`src/rtl/clock_time_counter_pkg.sv`:
```
// rtl/clock_time_counter_pkg.sv - shared types and limits for the clock time counter
package clock_pkg;

  typedef enum logic [1:0] {
    MODE_RUN      = 2'd0,
    MODE_SET_HOUR = 2'd1,
    MODE_SET_MIN  = 2'd2
  } mode_e;

  typedef logic [3:0] bcd_t;

  localparam int SEC_MAX     = 59;
  localparam int MIN_MAX     = 59;
  localparam int HOUR_MAX_24 = 23;
  localparam int HOUR_MIN_12 = 1;
  localparam int HOUR_MAX_12 = 12;

endpackage

```
`src/rtl/clock_time_counter_if.sv`:
```
// rtl/clock_time_counter_if.sv - button inputs and display outputs of the time counter
// CLOCK_12H_EN adds the pm flag.
interface clock_time_counter_if;
  import clock_pkg::*;

  logic       btn_mode;
  logic       btn_inc;
  bcd_t       hr_t;
  bcd_t       hr_u;
  bcd_t       min_t;
  bcd_t       min_u;
  bcd_t       sec_t;
  bcd_t       sec_u;
  logic [5:0] digit_on;
  logic       sec_tick;
  logic [1:0] mode;
`ifdef CLOCK_12H_EN
  logic       pm;

  modport master (
    output btn_mode, btn_inc,
    input  hr_t, hr_u, min_t, min_u, sec_t, sec_u, digit_on, sec_tick, mode, pm
  );
  modport slave (
    input  btn_mode, btn_inc,
    output hr_t, hr_u, min_t, min_u, sec_t, sec_u, digit_on, sec_tick, mode, pm
  );
`else
  modport master (
    output btn_mode, btn_inc,
    input  hr_t, hr_u, min_t, min_u, sec_t, sec_u, digit_on, sec_tick, mode
  );
  modport slave (
    input  btn_mode, btn_inc,
    output hr_t, hr_u, min_t, min_u, sec_t, sec_u, digit_on, sec_tick, mode
  );
`endif

endinterface

```
`src/rtl/clock_time_counter_bcd_mod_counter.sv`:
```
// rtl/clock_time_counter_bcd_mod_counter.sv - two-digit BCD counter over MIN_VAL..MAX_VAL
module bcd_mod_counter
  import clock_pkg::*;
#(
  parameter int MIN_VAL = 0,
  parameter int MAX_VAL = 59,
  parameter int RST_VAL = MIN_VAL
) (
  input  logic clk,
  input  logic rst_n,
  input  logic inc,
  input  logic clr,
  output bcd_t tens,
  output bcd_t units,
  output logic carry
);

  localparam bcd_t MAX_T = 4'(MAX_VAL / 10);
  localparam bcd_t MAX_U = 4'(MAX_VAL % 10);
  localparam bcd_t MIN_T = 4'(MIN_VAL / 10);
  localparam bcd_t MIN_U = 4'(MIN_VAL % 10);
  localparam bcd_t RST_T = 4'(RST_VAL / 10);
  localparam bcd_t RST_U = 4'(RST_VAL % 10);

  bcd_t r_tens;
  bcd_t r_units;
  logic w_at_max;

  assign w_at_max = (r_tens == MAX_T) && (r_units == MAX_U);
  assign carry    = inc & ~clr & w_at_max;
  assign tens     = r_tens;
  assign units    = r_units;

  always_ff @(posedge clk or negedge rst_n) begin
    if (!rst_n) begin
      r_tens  <= RST_T;
      r_units <= RST_U;
    end else if (clr) begin
      r_tens  <= MIN_T;
      r_units <= MIN_U;
    end else if (inc) begin
      if (w_at_max) begin
        r_tens  <= MIN_T;
        r_units <= MIN_U;
      end else if (r_units == 4'd9) begin
        r_tens  <= r_tens + 4'd1;
        r_units <= 4'd0;
      end else begin
        r_units <= r_units + 4'd1;
      end
    end
  end

endmodule

```
`src/rtl/clock_time_counter.sv`:
```
// rtl/clock_time_counter.sv - 1 Hz prescaler, HH:MM:SS BCD time and RUN/SET mode FSM
// CLOCK_12H_EN selects 12-hour display with a pm flag.
module clock_time_counter
  import clock_pkg::*;
#(
  parameter int CLK_FREQ   = 50_000_000,
  parameter int BLINK_HALF = CLK_FREQ / 2
) (
  input  logic                  clk,
  input  logic                  rst_n,
  clock_time_counter_if.slave   bus
);

  localparam int PW = $clog2(CLK_FREQ);
  localparam int BW = $clog2(BLINK_HALF + 1);
  localparam logic [1:0] ST_RUN      = 2'(MODE_RUN);
  localparam logic [1:0] ST_SET_HOUR = 2'(MODE_SET_HOUR);
  localparam logic [1:0] ST_SET_MIN  = 2'(MODE_SET_MIN);

  logic [1:0]    r_mode;
  logic [1:0]    w_mode_nxt;
  logic [PW-1:0] r_presc;
  logic [BW-1:0] r_blink_cnt;
  logic [BW-1:0] w_blink_nxt;
  logic          r_phase;
  logic          w_phase_nxt;
  logic [5:0]    r_digit_on;
  logic [5:0]    w_digit_on_nxt;
  logic          r_sec_tick;
  logic          w_run;
  logic          w_tick;
  logic          w_inc;
  logic          w_inc_hr;
  logic          w_inc_min;
  logic          w_hr_inc;
  logic          w_enter_set_hour;
  logic          w_sec_carry;
  logic          w_min_carry;
  logic          w_hr_carry_unused;

  // A mode press takes priority: the same-cycle increment is dropped and no tick is taken.
  assign w_run            = (r_mode == ST_RUN);
  assign w_tick           = w_run & (r_presc == PW'(CLK_FREQ - 1)) & ~bus.btn_mode;
  assign w_inc            = bus.btn_inc & ~bus.btn_mode;
  assign w_inc_hr         = w_inc & (r_mode == ST_SET_HOUR);
  assign w_inc_min        = w_inc & (r_mode == ST_SET_MIN);
  assign w_enter_set_hour = bus.btn_mode & w_run;
  assign w_hr_inc         = (w_min_carry & w_sec_carry) | w_inc_hr;

  always_comb begin
    w_mode_nxt = r_mode;
    if (bus.btn_mode) begin
      case (r_mode)
        ST_RUN:      w_mode_nxt = ST_SET_HOUR;
        ST_SET_HOUR: w_mode_nxt = ST_SET_MIN;
        default:     w_mode_nxt = ST_RUN;
      endcase
    end
  end

  always_comb begin
    w_blink_nxt = r_blink_cnt;
    w_phase_nxt = r_phase;
    if (bus.btn_mode || w_run || w_inc) begin
      w_blink_nxt = '0;
      w_phase_nxt = 1'b1;
    end else if (r_blink_cnt == BW'(BLINK_HALF - 1)) begin
      w_blink_nxt = '0;
      w_phase_nxt = ~r_phase;
    end else begin
      w_blink_nxt = r_blink_cnt + 1'b1;
    end
  end

  always_comb begin
    w_digit_on_nxt = 6'h3F;
    case (w_mode_nxt)
      ST_SET_HOUR: w_digit_on_nxt = {{2{w_phase_nxt}}, 4'hF};
      ST_SET_MIN:  w_digit_on_nxt = {2'b11, {2{w_phase_nxt}}, 2'b11};
      default:     w_digit_on_nxt = 6'h3F;
    endcase
  end

  always_ff @(posedge clk or negedge rst_n) begin
    if (!rst_n) begin
      r_mode      <= ST_RUN;
      r_presc     <= '0;
      r_blink_cnt <= '0;
      r_phase     <= 1'b1;
      r_digit_on  <= 6'h3F;
      r_sec_tick  <= 1'b0;
    end else begin
      r_mode      <= w_mode_nxt;
      r_blink_cnt <= w_blink_nxt;
      r_phase     <= w_phase_nxt;
      r_digit_on  <= w_digit_on_nxt;
      r_sec_tick  <= w_tick;
      if (!w_run || bus.btn_mode || w_tick) r_presc <= '0;
      else                                  r_presc <= r_presc + 1'b1;
    end
  end

  bcd_mod_counter #(.MIN_VAL(0), .MAX_VAL(SEC_MAX)) u_sec (
    .clk(clk), .rst_n(rst_n), .inc(w_tick), .clr(w_enter_set_hour),
    .tens(bus.sec_t), .units(bus.sec_u), .carry(w_sec_carry)
  );

  bcd_mod_counter #(.MIN_VAL(0), .MAX_VAL(MIN_MAX)) u_min (
    .clk(clk), .rst_n(rst_n), .inc(w_sec_carry | w_inc_min), .clr(1'b0),
    .tens(bus.min_t), .units(bus.min_u), .carry(w_min_carry)
  );

`ifdef CLOCK_12H_EN
  logic r_pm;

  bcd_mod_counter #(.MIN_VAL(HOUR_MIN_12), .MAX_VAL(HOUR_MAX_12), .RST_VAL(HOUR_MAX_12)) u_hr (
    .clk(clk), .rst_n(rst_n), .inc(w_hr_inc), .clr(1'b0),
    .tens(bus.hr_t), .units(bus.hr_u), .carry(w_hr_carry_unused)
  );

  // AM/PM flips as the hour rolls from 11 into 12, whether by time or by setting.
  always_ff @(posedge clk or negedge rst_n) begin
    if (!rst_n)                                                  r_pm <= 1'b0;
    else if (w_hr_inc && bus.hr_t == 4'd1 && bus.hr_u == 4'd1)   r_pm <= ~r_pm;
  end

  assign bus.pm = r_pm;
`else
  bcd_mod_counter #(.MIN_VAL(0), .MAX_VAL(HOUR_MAX_24)) u_hr (
    .clk(clk), .rst_n(rst_n), .inc(w_hr_inc), .clr(1'b0),
    .tens(bus.hr_t), .units(bus.hr_u), .carry(w_hr_carry_unused)
  );
`endif

  assign bus.mode     = r_mode;
  assign bus.digit_on = r_digit_on;
  assign bus.sec_tick = r_sec_tick;

endmodule

```
`src/flat_wrapper.sv`:
```
// flat-port wrapper written by rule: the top's interface ports become plain ports
module clock_time_counter_flat import clock_pkg::*;
#(
  parameter int CLK_FREQ   = 50_000_000,
  parameter int BLINK_HALF = CLK_FREQ / 2
)
  (clk, rst_n, bus_btn_mode, bus_btn_inc, bus_hr_t, bus_hr_u, bus_min_t, bus_min_u, bus_sec_t, bus_sec_u, bus_digit_on, bus_sec_tick, bus_mode);
  clock_time_counter_if bus_i ();
  input  logic clk;
  input  logic rst_n;
  input wire logic [$bits(bus_i.btn_mode)-1:0] bus_btn_mode;
  input wire logic [$bits(bus_i.btn_inc)-1:0] bus_btn_inc;
  output wire logic [$bits(bus_i.hr_t)-1:0] bus_hr_t;
  output wire logic [$bits(bus_i.hr_u)-1:0] bus_hr_u;
  output wire logic [$bits(bus_i.min_t)-1:0] bus_min_t;
  output wire logic [$bits(bus_i.min_u)-1:0] bus_min_u;
  output wire logic [$bits(bus_i.sec_t)-1:0] bus_sec_t;
  output wire logic [$bits(bus_i.sec_u)-1:0] bus_sec_u;
  output wire logic [$bits(bus_i.digit_on)-1:0] bus_digit_on;
  output wire logic [$bits(bus_i.sec_tick)-1:0] bus_sec_tick;
  output wire logic [$bits(bus_i.mode)-1:0] bus_mode;
  assign bus_i.btn_mode = bus_btn_mode;
  assign bus_i.btn_inc = bus_btn_inc;
  assign bus_hr_t = bus_i.hr_t;
  assign bus_hr_u = bus_i.hr_u;
  assign bus_min_t = bus_i.min_t;
  assign bus_min_u = bus_i.min_u;
  assign bus_sec_t = bus_i.sec_t;
  assign bus_sec_u = bus_i.sec_u;
  assign bus_digit_on = bus_i.digit_on;
  assign bus_sec_tick = bus_i.sec_tick;
  assign bus_mode = bus_i.mode;
  clock_time_counter #(.CLK_FREQ(CLK_FREQ), .BLINK_HALF(BLINK_HALF)) u_core (.clk(clk), .rst_n(rst_n), .bus(bus_i));
endmodule
```
`config.mk`:
```
export PLATFORM = ihp-sg13g2
export DESIGN_NAME = clock_time_counter_flat
export DESIGN_NICKNAME = d
export VERILOG_FILES = /design/src/rtl/clock_time_counter_pkg.sv /design/src/rtl/clock_time_counter_if.sv /design/src/rtl/clock_time_counter_bcd_mod_counter.sv /design/src/rtl/clock_time_counter.sv /design/src/flat_wrapper.sv
export SDC_FILE = /design/constraint.sdc
export NUM_CORES = 1
export LEC_CHECK = 0
export BUFFER_PORTS_ARGS = -buffer_cell sg13g2_buf_1
export CORE_UTILIZATION = 59
export DETAILED_ROUTE_END_ITERATION = 6
export PLACE_DENSITY = 0.79
export RECOVER_POWER = 25
export SLEW_MARGIN = 30
export SYNTH_ARGS = -nofsm -noshare
export SYNTH_HDL_FRONTEND = slang
export SYNTH_SLANG_ARGS = --single-unit
```
`constraint.sdc`:
```
create_clock -name clk -period 3.81 [get_ports clk]
set_input_delay 0.762 -clock clk [delete_from_list [all_inputs] [get_ports clk]]
set_output_delay 0.762 -clock clk [all_outputs]
set_load 0.02 [all_outputs]
```
# After elaboration in Yosys (flattened, before gate mapping)
# Cells that the tools add are included.
# word_totals
regBits	85
input_bits	4
out_inout_bits	33
word_cells	88
# op_classes
addsub	8
n_eq_ne	13
mux	24
n_bitwise	15
reduce_logical	16
# op_table
cell	n
$mux W4	16
$mux W25	2
$add A26 B1 Y26 const B	1
$eq A26 B26 Y1 const B	1
$mux W26	1
$add A25 B1 Y25 const B	1
$eq A25 B25 Y1 const B	1
$add A4 B1 Y4 const B	6
$eq A4 B4 Y1 const B	3
$pmux W6 S2	1
$and A1 B1 Y1	10
$eq A4 B2 Y1 const B	2
$eq A4 B3 Y1 const B	2
$reduce_and A2 Y1	3
$reduce_bool A2 Y1	3
$eq A2 B1 Y1 const B	2
$eq A2 B2 Y1 const B	2
$logic_or A1 B1 Y1	4
$pmux W2 S2	1
$logic_and A1 B1 Y1	3
$not A1 Y1	3
$reduce_bool A3 Y1	1
$logic_not A2 Y1	1
$mux W1	2
other kinds (3)	4

# Logic depth before layout (Yosys ltp)
# Gate-level depths: netlist (run 1).
# depth
word_depth	10
ltp_mapped	9
mapped_depth_nobuf	6

# Hierarchy
# From an unflattened synthesis (run 1), not the netlist that was laid out.
# hier_totals
cells_unflattened	453
area_unflattened_um2	7658.5
# modules_own_cells
mod	instances	cells_per_inst	area_each_um2	seq_area_each_um2
clock_time_counter	1	302	5205.5	2792.4
bcd_mod_counter at u_core.u_min ...	2	49	809.2	391.9
bcd_mod_counter at u_core.u_hr	1	53	834.5	391.9

# Worst setup path after synthesis (run 1)
# Ideal clock, no wire load.
# synth_timing
path_kind	input to register
from	input port bus_btn_mode
to	register u_core.u_hr.r_tens[3] (netlist: u_core.u_hr.tens[3])
setup_ns	0.125
t_arrival_ns	1.752
required_time_ns	3.685
slack_ns	1.934
cell_stages	8
n_path_buf	2
path_cell_list	buf_2 > nor3_1 > and3_1 > nand3_1 > o21ai_1 > buf_2 > nand4_1 > xnor2_1
# synth_via
elab_chain_len	9
word_cells_on_any_way	14
cone_classes	bitwise (13); reduce/logical (1)
# synth_lines
element	line	rtl
start, declared	flat_wrapper.sv:11	input wire logic [$bits(bus_i.btn_mode)-1:0] bus_btn_mode;
$not A1 Y1 / $and A1 B1 Y1 (equally long branches)	clock_time_counter.sv:43, clock_time_counter.sv:44, clock_time_counter.sv:47	
$and A1 B1 Y1 / $not A1 Y1 (equally long branches)	clock_time_counter.sv:43, clock_time_counter_bcd_mod_counter.sv:30	
$and A1 B1 Y1 (2 in series)	clock_time_counter_bcd_mod_counter.sv:30	assign carry = inc & ~clr & w_at_max;
$or A1 B1 Y1	clock_time_counter.sv:109	.clk(clk), .rst_n(rst_n), .inc(w_sec_carry | w_inc_min), .clr(1'b0),
$and A1 B1 Y1	clock_time_counter_bcd_mod_counter.sv:30	
$and A1 B1 Y1	clock_time_counter.sv:48	assign w_hr_inc = (w_min_carry & w_sec_carry) | w_inc_hr;
$or A1 B1 Y1 (*)	clock_time_counter.sv:48	
$reduce_and A2 Y1 (no source line) (*)	-	
end signal, assigned	clock_time_counter_bcd_mod_counter.sv:46	r_tens <= r_tens + 4'd1;
end, declared	clock_time_counter_bcd_mod_counter.sv:25	bcd_t r_tens;
# Every way passes the cells marked *; elsewhere a longest branch is shown, timed or not.
# A chain may end at the register's enable or synchronous reset.

# Final worst setup path (run 1)
# layout_timing
from	input port bus_btn_mode
to	register u_core.r_presc[4]
# layout_via
elab_chain_len	4
word_cells_on_any_way	5
cone_classes	mux (1); bitwise (2); reduce/logical (2)
# layout_lines
element	line	rtl
$not A1 Y1	clock_time_counter.sv:43	assign w_tick = w_run & (r_presc == PW'(CLK_FREQ - 1)) & ~bus.btn_mode;
$and A1 B1 Y1	clock_time_counter.sv:43	
$logic_or A1 B1 Y1 (*)	clock_time_counter.sv:98	if (!w_run || bus.btn_mode || w_tick) r_presc <= '0;
$mux W26 (*)	clock_time_counter.sv:98	
end signal, assigned	clock_time_counter.sv:99	else r_presc <= r_presc + 1'b1;
end, declared	clock_time_counter.sv:22	logic [PW-1:0] r_presc;
# Marked as above.

==> results.cfg, run 1 <==
[logic_synthesis]
synth-xor-area-share_pct = 11.64
ys_seq_area_share_pct = 52.17
ys.flop_type = dfrbpq_1
synth.most_common_cell = dfrbpq_1
synth_common_cells = 81 x dfrbpq_1, 72 x nor2_1, 34 x xor2_1, 30 x nand2_1, 27 x xnor2_1
synth_area_leaders = dfrbpq_1 52%, nor2_1 6.9%, xor2_1 6.5%
syn_area_mm2 = 0.007606
syn_inst = 441
yosysTopAreaCell = dfrbpq_1
synthDistinctLibCells = 28
syn_avg_cell_area_um2 = 17.25
synthSimpleGateAreaFrac_pct = 27.65
synth_warnings = 1
synth_comb_area_leader = simple AND/OR/NAND/NOR gates
muxShareOfSynthArea_pct = 1.193
synth_compound_area_share_pct = 2.457
ys_ff_latch = 81
synth_top_area_share_pct = 52.17

[clocking]
clk_latency_ns = 0.33
clockBufferDepth = 2
clockRootBuffer = buf_4
cts.sinks = 81
path_clk_slew_ns = 0.03
cts_buffers = 17
holdBufCountCts = 0
cts_max_level = 4
tritoncts = done
ctsResizeCount = 0
post-cts-setup-buffer-count = 0

[timing]
layout_min_cycle_time_ns = 1.832
setup_violations = 0
finalCritPeriodShare_pct = 48.09
final_hold_viol_count = 0
worst_pin_slew_ns = 0.4063
fmax_ghz = 0.5458
drv_fanout = 1
tns_ns = 0
skew_ns = 0.003179
rsz0062_at_grt = false
slew_violations = 0
slew_headroom_pct = 83.80

[drt]
dr_wl_metal4_um = 402
wl_metal3_mm = 4.727
final_antenna_net_count = 0
drt-total-wl_mm = 11.34
wirelength_metal2_mm = 6.212
vias = 3162
drt_iter0_markers = 187
wl_per_cell_um = 22.42
viasPerCell = 6.249
drc_errors = 0
drt_pass1_iterations = 4

[grt]
grt_max_degree = 17
grt_pass1_wl_mm = 19.13
grt_pass1_vias = 3140
grt_util_all_layers_pct = 7.526
antenna_found_initial = 0
overflow = 0

[worst_setup_path]
arrival_ns = 2.05
path_class = primary input to register
worstPathMaxFanout = 7
r2r_cells = 7
cp-startpoint = bus_btn_mode
cp-start-kind = primary input
worst_path_largest_cell_delay_ns = 0.26
crit_required_ns = 4.02
r2r_start = u_core.r_presc[0]$_DFF_PN0_
worstPathCellList = buf_1, nor3_1, and3_1, and4_1, nand2b_1, buf_1, buf_1, nor2_1
critPathSlowestCell = and4_1
cp-end-kind = register
crit_path_frequent_cell = buf_1

[hold_path]
hp-start = u_core.u_hr.tens[3]$_DFFE_PN0P_
hold_depth = 1
hp-class = register to register

[status]
violations = fanout limit
outcome = finished, violations left

[floorplanning]
core_area_mm2 = 0.01242
core.rowCount = 29
dieArea_mm2 = 0.02206
die_x_um = 148.5
die_h_um = 148.5
taps = 0
io_pins = 37
start_util_pct = 61.25

[final_layout]
syn_to_final_growth_pct = 8.302
final_util_pct = 66.34
nets = 497
drive_above_1_share_pct = 5.138
num_antenna_cells = 0
fillCellCount = 577

[place]
globalplace.congestion = 0.4772
io_buffers = 34
dp_hpwl_mm = 8.490

[power_and_ir_drop]
p_leak_nw = 306.1
peakVddDrop_mv = 3.698
p_per_area_mw_per_mm2 = 262.8

[flow_run]
maxCapViolCount = 0
[worst max-delay path, delay by kind of cell]
family	cells	cell delay, ns
simple gates	5	0.87
buf+inv	3	0.40
[cell usage in the layout (no fill, tap or decap), types with 2 or more instances in the layout]
| cell type | n |
|---|---|
| and4_1 | 8 |
| nor2_2 | 3 |
| nor2_1 | 72 |
| a21oi_1 | 10 |
| mux2_1 | 5 |
| nor4_1 | 3 |
| or2_1 | 4 |
| nand2b_1 | 14 |
| tiehi | 2 |
| nor4_2 | 6 |
| o21ai_1 | 8 |
| and3_1 | 5 |
| or3_1 | 2 |
| buf_1 | 59 |
| and2_1 | 14 |
| nor2b_1 | 8 |
| xnor2_1 | 27 |
| nor3_1 | 13 |
| nand3_1 | 23 |
| dfrbpq_1 | 81 |
| inv_1 | 31 |
| nand4_1 | 25 |
| nand2_1 | 30 |
| xor2_1 | 34 |
| buf_8 | 16 |
[final cells by class]
| cell class | count | area [um^2] | area share [%] |
|---|---|---|---|
| tie cells | 2 | 14.52 | 0.1762 |
| clock inverters | 15 | 81.65 | 0.9912 |
| multi-input cells | 316 | 3266 | 39.65 |
| inverters | 16 | 87.09 | 1.057 |
| flip-flops and latches | 81 | 3968 | 48.17 |
| clock buffers | 17 | 391.9 | 4.758 |
| repair buffers | 59 | 428.2 | 5.198 |
[logic make-up (layout without fill, tap and decap cells)]
family,count (synthesis),in the layout
xor gates and xnor gates,61,61
AOI/OAI and AO/OA,20,20
and+or+nand+nor,230,230
muxes,5,5
DFF,81,81
buffers and inverters,43,107
other,1,2
[flip-flops by register name, summed over array words and instances, names as in the netlist]
signal               cells
u_core.u_min.tens        4
u_core.u_sec.tens        4
u_core.u_min.units       4
u_core.r_phase           1
u_core.r_blink_cnt      25
u_core.u_sec.units       4
u_core.bus.digit_on      2
u_core.u_hr.units        4
u_core.u_hr.tens         4
u_core.r_presc          26
u_core.bus.mode          2
u_core.bus.sec_tick      1
[worst paths after layout]
path / end / slack, ns
max: u_core.r_presc[4]$_DFF_PN0_ / 1.98
max reg2reg: u_core.r_presc[4]$_DFF_PN0_ / 2.08
min reg2reg: u_core.u_hr.tens[3]$_DFFE_PN0P_ / 0.30
max in group asynchronous: u_core.r_presc[20]$_DFF_PN0_ / 2.25
min: u_core.u_hr.tens[3]$_DFFE_PN0P_ / 0.30
min in group asynchronous: u_core.u_hr.tens[3]$_DFFE_PN0P_ / 0.86
[power breakdown]
| part | switching (mW) | internal, mW | total [mW] |
|---|---|---|---|
| clock | 0.222 | 0.328 | 0.551 |
| combinational | 0.189 | 0.109 | 0.298 |
| sequential | 0.0589 | 1.26 | 1.32 |
| total | 0.470 | 1.69 | 2.16 |
[layer usage]
metal / vias up / global-route usage [%] / part of all wire (%)
Metal1: 1637 / - / -
Metal2: 1420 / 20.03 / 55
Metal3: 105 / 11.10 / 42
Metal4: 0 / 0 / 3.5
Metal5: - / 0 / 0
[metrics by stage]
stage                     area, um^2  cells  total power [mW]  hold WS (ns)  worst slack (ns)
after floorplan                 7613    442             1.540        0.3072             1.934
after global placement          7764    474             1.620        0.2861             1.736
after detailed placement        7764    474             1.629        0.2925             1.660
after CTS                       8237    506             2.180        0.3050             1.998
after global routing            8237    506             2.265        0.3225             1.851
final                           8237    506             2.165        0.3036             1.978
Power figures use the tool's default switching activity.
==> run 2: changes to the inputs <==
==> constraint.sdc (replaced) <==
create_clock -name clk -period 1.9 [get_ports clk]
set_input_delay 0.38 -clock clk [delete_from_list [all_inputs] [get_ports clk]]
set_output_delay 0.38 -clock clk [all_outputs]
set_load 0.02 [all_outputs]
==> run 2 against run 1 <==
Compared with the run above:
- the run still ends with fanout limit unresolved
- cell area barely moved
- sequential share of layout area is essentially flat
- power up 100%
- wire length rose by 0.37%
- critical path depth is 2 lower
- setup slack got worse by 1.6 ns
- die area is the same
==> results.cfg, run 2 (synthesis gave the netlist of run 1 again) <==
[final_layout]
syn_to_final_growth_pct = 8.397
reg_top3 = u_core.r_presc: 26 flops, u_core.r_blink_cnt: 25 flops
num_antenna_cells = 0
largest_reg_flops = 26
nets = 498
final_area_mm2 = 0.008245
mostFrequentLayoutCells = 81 x dfrbpq_1, 72 x nor2_1, 60 x buf_1, 34 x xor2_1, 31 x inv_1
layout.cells.non_filler = 507
final_common_cell = dfrbpq_1
fillCellCount = 600
drive_above_1_share_pct = 5.128
top_register = u_core.r_presc

[drt]
wirelength_metal2_mm = 6.288
dr_wl_metal4_um = 205
drt_pass1_iterations = 4
wl_per_cell_um = 22.45
drt-total-wl_mm = 11.38
vias = 3102
drt_iter0_markers = 191
drc_errors = 0
viasPerCell = 6.118
wl_metal3_mm = 4.890
final_antenna_net_count = 0

[floorplanning]
start_util_pct = 61.25
core_area_mm2 = 0.01242
dieArea_mm2 = 0.02206
taps = 0
die_x_um = 148.5
io_pins = 37
die_h_um = 148.5
core.rowCount = 29

[worst_setup_path]
cp-start-kind = register
cp-startpoint = u_core.r_blink_cnt[0]$_DFF_PN0_
cp-end-kind = register
worstPathMaxFanout = 7
arrival_ns = 1.79
crit_required_ns = 2.12
worst_path_largest_cell_delay_ns = 0.35
path_class = register to register
worst-path-buf-inv = 0
worstPathCellList = and4_1, nand4_1, nor4_2, nand4_1, xor2_1, nor2_2
crit_path_frequent_cell = nand4_1
critPathSlowestCell = nor4_2
r2r_start = u_core.r_blink_cnt[0]$_DFF_PN0_
cpLargestDelayFamily = simple AND/OR/NAND/NOR gates

[timing]
drv_fanout = 1
finalCritPeriodShare_pct = 82.59
setup_violations = 0
final_hold_viol_count = 0
rsz0062_at_grt = false
skew_ns = 0.008038
slew_violations = 0
fmax_ghz = 0.6373
slew_headroom_pct = 84.32
layout_min_cycle_time_ns = 1.569
worst_pin_slew_ns = 0.3931
tns_ns = 0

[place]
io_buffers = 34
placed_area_mm2 = 0.007789
globalplace.congestion = 0.4818
dp_hpwl_mm = 8.571
dp.cells = 475

[clocking]
clockRootBuffer = buf_4
cts.sinks = 81
cts_max_level = 4
cts_buffers = 17
tritoncts = done
post-cts-setup-buffer-count = 0
holdBufCountCts = 0
ctsResizeCount = 0
clockBufferDepth = 2
clk_latency_ns = 0.34
path_clk_slew_ns = 0.03

[status]
outcome = finished, violations left
violations = fanout limit

[grt]
grt_pass1_wl_mm = 18.85
grt_pass1_vias = 3141
antenna_found_initial = 0
grt_max_degree = 17
grt_util_all_layers_pct = 7.435
overflow = 0

[power_and_ir_drop]
finalPower_mw = 4.365
p_leak_nw = 298.0
p_per_area_mw_per_mm2 = 529.4
peakVddDrop_mv = 11.76

[flow_run]
maxCapViolCount = 0

[hold_path]
hp-class = primary input to register
hp-start = bus_btn_mode
-- run 2: changes by cell type in the layout (fill, tap and decap cells not counted), sizes merged --
| cell | delta |
|---|---|
| buf | +1 |
-- run 2: stage by stage --
stage               hold slack [ns]  setup slack (ns)  utilization [%]
CTS                          0.2850            0.3369            66.54
global route                 0.2858            0.1945            66.39
global placement             0.2854            0.3175            62.73
detailed placement           0.2914            0.2546            62.73
floorplan                    0.3072            0.4057                -
finish                       0.2984            0.3309            66.39
-- run 2: path summary, 6_finish.rpt --
| check | end | slack, ns | depth (start not counted) |
|---|---|---|---|
| setup reg to reg | u_core.r_blink_cnt[21]$_DFF_PN0_ | 0.33 | 6 |
| setup / recovery | u_core.r_blink_cnt[21]$_DFF_PN0_ | 0.33 | 6 |
| max in group asynchronous | u_core.r_presc[15]$_DFF_PN0_ | 0.89 | 4 |
| hold / removal | u_core.bus.sec_tick$_DFF_PN0_ | 0.30 | 4 |
| min in group asynchronous | u_core.u_min.tens[3]$_DFFE_PN0P_ | 0.33 | 1 |
| hold reg to reg | u_core.u_hr.tens[3]$_DFFE_PN0P_ | 0.30 | 1 |
-- run 2: area by class of cell --
cell class / instances / area (um^2) / share of cell area [%]
tie: 2 / 14.52 / 0.1761
timing repair buffer: 60 / 435.5 / 5.282
clock inverter: 15 / 81.65 / 0.9903
multi-input combinational: 316 / 3266 / 39.61
clock buffer: 17 / 391.9 / 4.754
sequential: 81 / 3968 / 48.13
inverter: 16 / 87.09 / 1.056
-- run 2: tightest hold or removal path: stages --
cell and delay, ns:
buf_1 0.06, nor3_1 0.06, nand4_1 0.05, nor3_1 0.05
-- run 2: metal layers --
layer,GRT usage [%],share of wire [%],vias to the layer above
Metal1,-,-,1639
Metal2,18.95,55,1413
Metal3,11.61,43,50
Metal4,0,1.8,0
Metal5,0,0,-
-- run 2: where the power goes --
| part | internal (mW) | switching [mW] |
|---|---|---|
| clock | 0.659 | 0.460 |
| combinational | 0.219 | 0.386 |
| sequential | 2.52 | 0.120 |
| total | 3.40 | 0.967 |
==> run 3: changes to the inputs <==
--- a/config.mk
+++ b/config.mk
@@ -6,9 +6,9 @@
 export NUM_CORES = 1
 export LEC_CHECK = 0
 export BUFFER_PORTS_ARGS = -buffer_cell sg13g2_buf_1
-export CORE_UTILIZATION = 59
+export CORE_UTILIZATION = 54
 export DETAILED_ROUTE_END_ITERATION = 6
-export PLACE_DENSITY = 0.79
+export PLACE_DENSITY = 0.76
 export RECOVER_POWER = 25
 export SLEW_MARGIN = 30
 export SYNTH_ARGS = -nofsm -noshare
==> constraint.sdc (replaced) <==
create_clock -name clk -period 1.35 [get_ports clk]
set_input_delay 0.27 -clock clk [delete_from_list [all_inputs] [get_ports clk]]
set_output_delay 0.27 -clock clk [all_outputs]
set_load 0.02 [all_outputs]
==> run 3 against run 2 <==
Compared with the run above:
- the run still ends with fanout limit unresolved
- fmax grew 18%
- combinational power grew 67%
- power grew 44%
- clock skew is 0.0024 ns lower
- register-to-register slack worse by 0.31 ns
- hold slack worse by 0.044 ns
- first-iteration DRC count is 20% lower
- sequential power rose by 41%
- count of clock-buffer cells in the layout is the same
- critical endpoint is now u_core.u_min.units[3]$_DFFE_PN0P_
==> results.cfg, run 3 (synthesis gave the netlist of run 1 again) <==
[drt]
drt_pass1_iterations = 4
drc_errors = 0
wl_per_cell_um = 21.32
vias = 3387
final_antenna_net_count = 0
drt_iter0_markers = 152
viasPerCell = 5.860
drt-total-wl_mm = 12.33

[clocking]
cts_max_level = 4
cts.sinks = 81
cts_buffers = 17
clockRootBuffer = buf_4
clk_latency_ns = 0.33
holdBufCountCts = 0
clockBufferDepth = 2
path_clk_slew_ns = 0.04
tritoncts = done

[worst_setup_path]
cp-endpoint = u_core.u_min.units[3]$_DFFE_PN0P_
cp-end-kind = register
critPathSlowestCell = mux2_1
worstPathMaxFanout = 3
cp.depth = 7
worst_path_largest_cell_delay_ns = 0.21
worstPathCellList = and4_1, and4_1, nand3_1, buf_2, o21ai_1, mux2_1, nand2_1
r2r_end = u_core.u_min.units[3]$_DFFE_PN0P_
cp-start-kind = register
r2r_start = u_core.r_presc[22]$_DFF_PN0_
arrival_ns = 1.55
crit_required_ns = 1.57
cp-startpoint = u_core.r_presc[22]$_DFF_PN0_
path_class = register to register
r2r_cells = 7
cpLargestDelayFamily = simple AND/OR/NAND/NOR gates
r2r_setup_slack_ns = 0.02
worst-path-buf-inv = 1
crit_path_frequent_cell = and4_1

[timing]
finalCritPeriodShare_pct = 98.45
fmax_ghz = 0.7524
slew_violations = 0
worst_pin_slew_ns = 0.2410
final_hold_viol_count = 0
slew_headroom_pct = 90.39
rsz0062_at_grt = true
tns_ns = 0
skew_ns = 0.005638
setup_violations = 0
layout_min_cycle_time_ns = 1.329
drv_fanout = 1

[floorplanning]
start_util_pct = 54.97
die_h_um = 153.7
dieArea_mm2 = 0.02362
taps = 0
core.rowCount = 31
io_pins = 37
die_x_um = 153.7
core_area_mm2 = 0.01384

[power_and_ir_drop]
p_per_area_mw_per_mm2 = 701.8
p_seq_share_pct = 59.0
p_switching_mw = 1.419
peakVddDrop_mv = 11.39
pwr-share-clk_pct = 25.0
p_leak_nw = 352.5
p_sw_share_pct = 22.59
p_int_mw = 4.864
p_comb_share_pct = 16.0

[place]
io_buffers = 34
globalplace.congestion = 0.4990
placed_area_mm2 = 0.008252
dp_hpwl_mm = 9.158

[status]
outcome = finished, violations left
violations = fanout limit

[final_layout]
top_register = u_core.r_presc
regArea_mm2 = 0.003983
fillCellCount = 670
final_common_cell = buf_1
syn_to_final_growth_pct = 17.70
num_antenna_cells = 0
nets = 569
largest_reg_flops = 26
multi_input_area_mm2 = 0.003337
drive_above_1_share_pct = 12.46
reg_top3 = u_core.r_presc: 26 flops, u_core.r_blink_cnt: 25 flops
final_area_mm2 = 0.008952
mostFrequentLayoutCells = 108 x buf_1, 73 x dfrbpq_1, 72 x nor2_1, 34 x xor2_1, 31 x inv_1

[flow_run]
maxCapViolCount = 0

[grt]
grt_util_all_layers_pct = 7.345
grt_pass1_vias = 3464
grt_pass1_wl_mm = 20.21
overflow = 0
grt_max_degree = 17
antenna_found_initial = 0

[hold_path]
hp-class = primary input to asynchronous set/reset pin
-- run 3: changes by cell type in the layout (fill, tap and decap cells not counted), sizes merged --
cell	change
buf	+71
-- run 3: worst min-delay path by stage --
| stage | slack, ns | start | to |
|---|---|---|---|
| 5_1_grt | 0.24 | rst_n | u_core.u_min.tens[2]$_DFFE_PN0P_ |
| 2_1_floorplan | 0.31 | u_core.r_blink_cnt[11]$_DFF_PN0_ | u_core.r_blink_cnt[11]$_DFF_PN0_ |
| 4_1_cts | 0.24 | rst_n | u_core.u_min.tens[2]$_DFFE_PN0P_ |
| 6_report | 0.25 | rst_n | u_core.u_min.tens[2]$_DFFE_PN0P_ |
| 3_3_place_gp | 0.28 | u_core.u_hr.tens[3]$_DFFE_PN0P_ | u_core.u_hr.tens[3]$_DFFE_PN0P_ |
| 3_5_place_dp | 0.28 | u_core.u_hr.tens[3]$_DFFE_PN0P_ | u_core.u_hr.tens[3]$_DFFE_PN0P_ |
-- run 3: area by class of cell --
cell class / instances / area share [%]
clock buffers: 17 / 4.378
clock inverters: 15 / 0.9120
inverters: 16 / 0.9728
multi-input cells: 316 / 37.27
flip-flops and latches: 81 / 44.49
tie cells: 2 / 0.1621
repair buffers: 131 / 11.82
-- run 3: repair_timing --
action / 4_1_cts / 5_1_grt
setup buffers: 3 / 10
setup endpoints to repair: 5 / 53
pin swaps: 2 / 38
gates resized for setup: 1 / 34
-- run 3: stage by stage --
stage               hold slack [ns]  total power [mW]  instances  setup WS [ns]  utilization (%)
global route                 0.2435             6.554        578       -0.03426            64.70
CTS                          0.2422             6.281        568        0.01090            63.24
floorplan                    0.3072             4.351        442       -0.01758                -
detailed placement           0.2847             4.699        533       -0.03039            59.64
global placement             0.2827             4.662        533      -0.006125            59.64
finish                       0.2542             6.283        578        0.02090            64.70
-- run 3: routing by layer --
metal   vias up  global-route usage, %  wire length, um
Metal1     1790                      -                -
Metal2     1529                  19.21             6869
Metal3       68                  11.15             5181
Metal4        0                      0              273
Metal5        -                      0                0
-- run 3: worst reg2reg max path, stage by stage (launching register included) --
cell,delay [ns]
dfrbpq_2,0.19
and4_1,0.19
and4_1,0.19
nand3_1,0.11
buf_2,0.11
o21ai_1,0.18
mux2_1,0.21
nand2_1,0.04
-- run 3: power groups by stage --
stage / Sequential, mW / Combinational [mW] / Clock, mW
global route: 3.73 / 1.10 / 1.72
global placement: 3.73 / 0.934 / 0
CTS: 3.70 / 0.970 / 1.61
finish: 3.71 / 1.01 / 1.57
detailed placement: 3.74 / 0.962 / 0
floorplan: 3.82 / 0.535 / 0
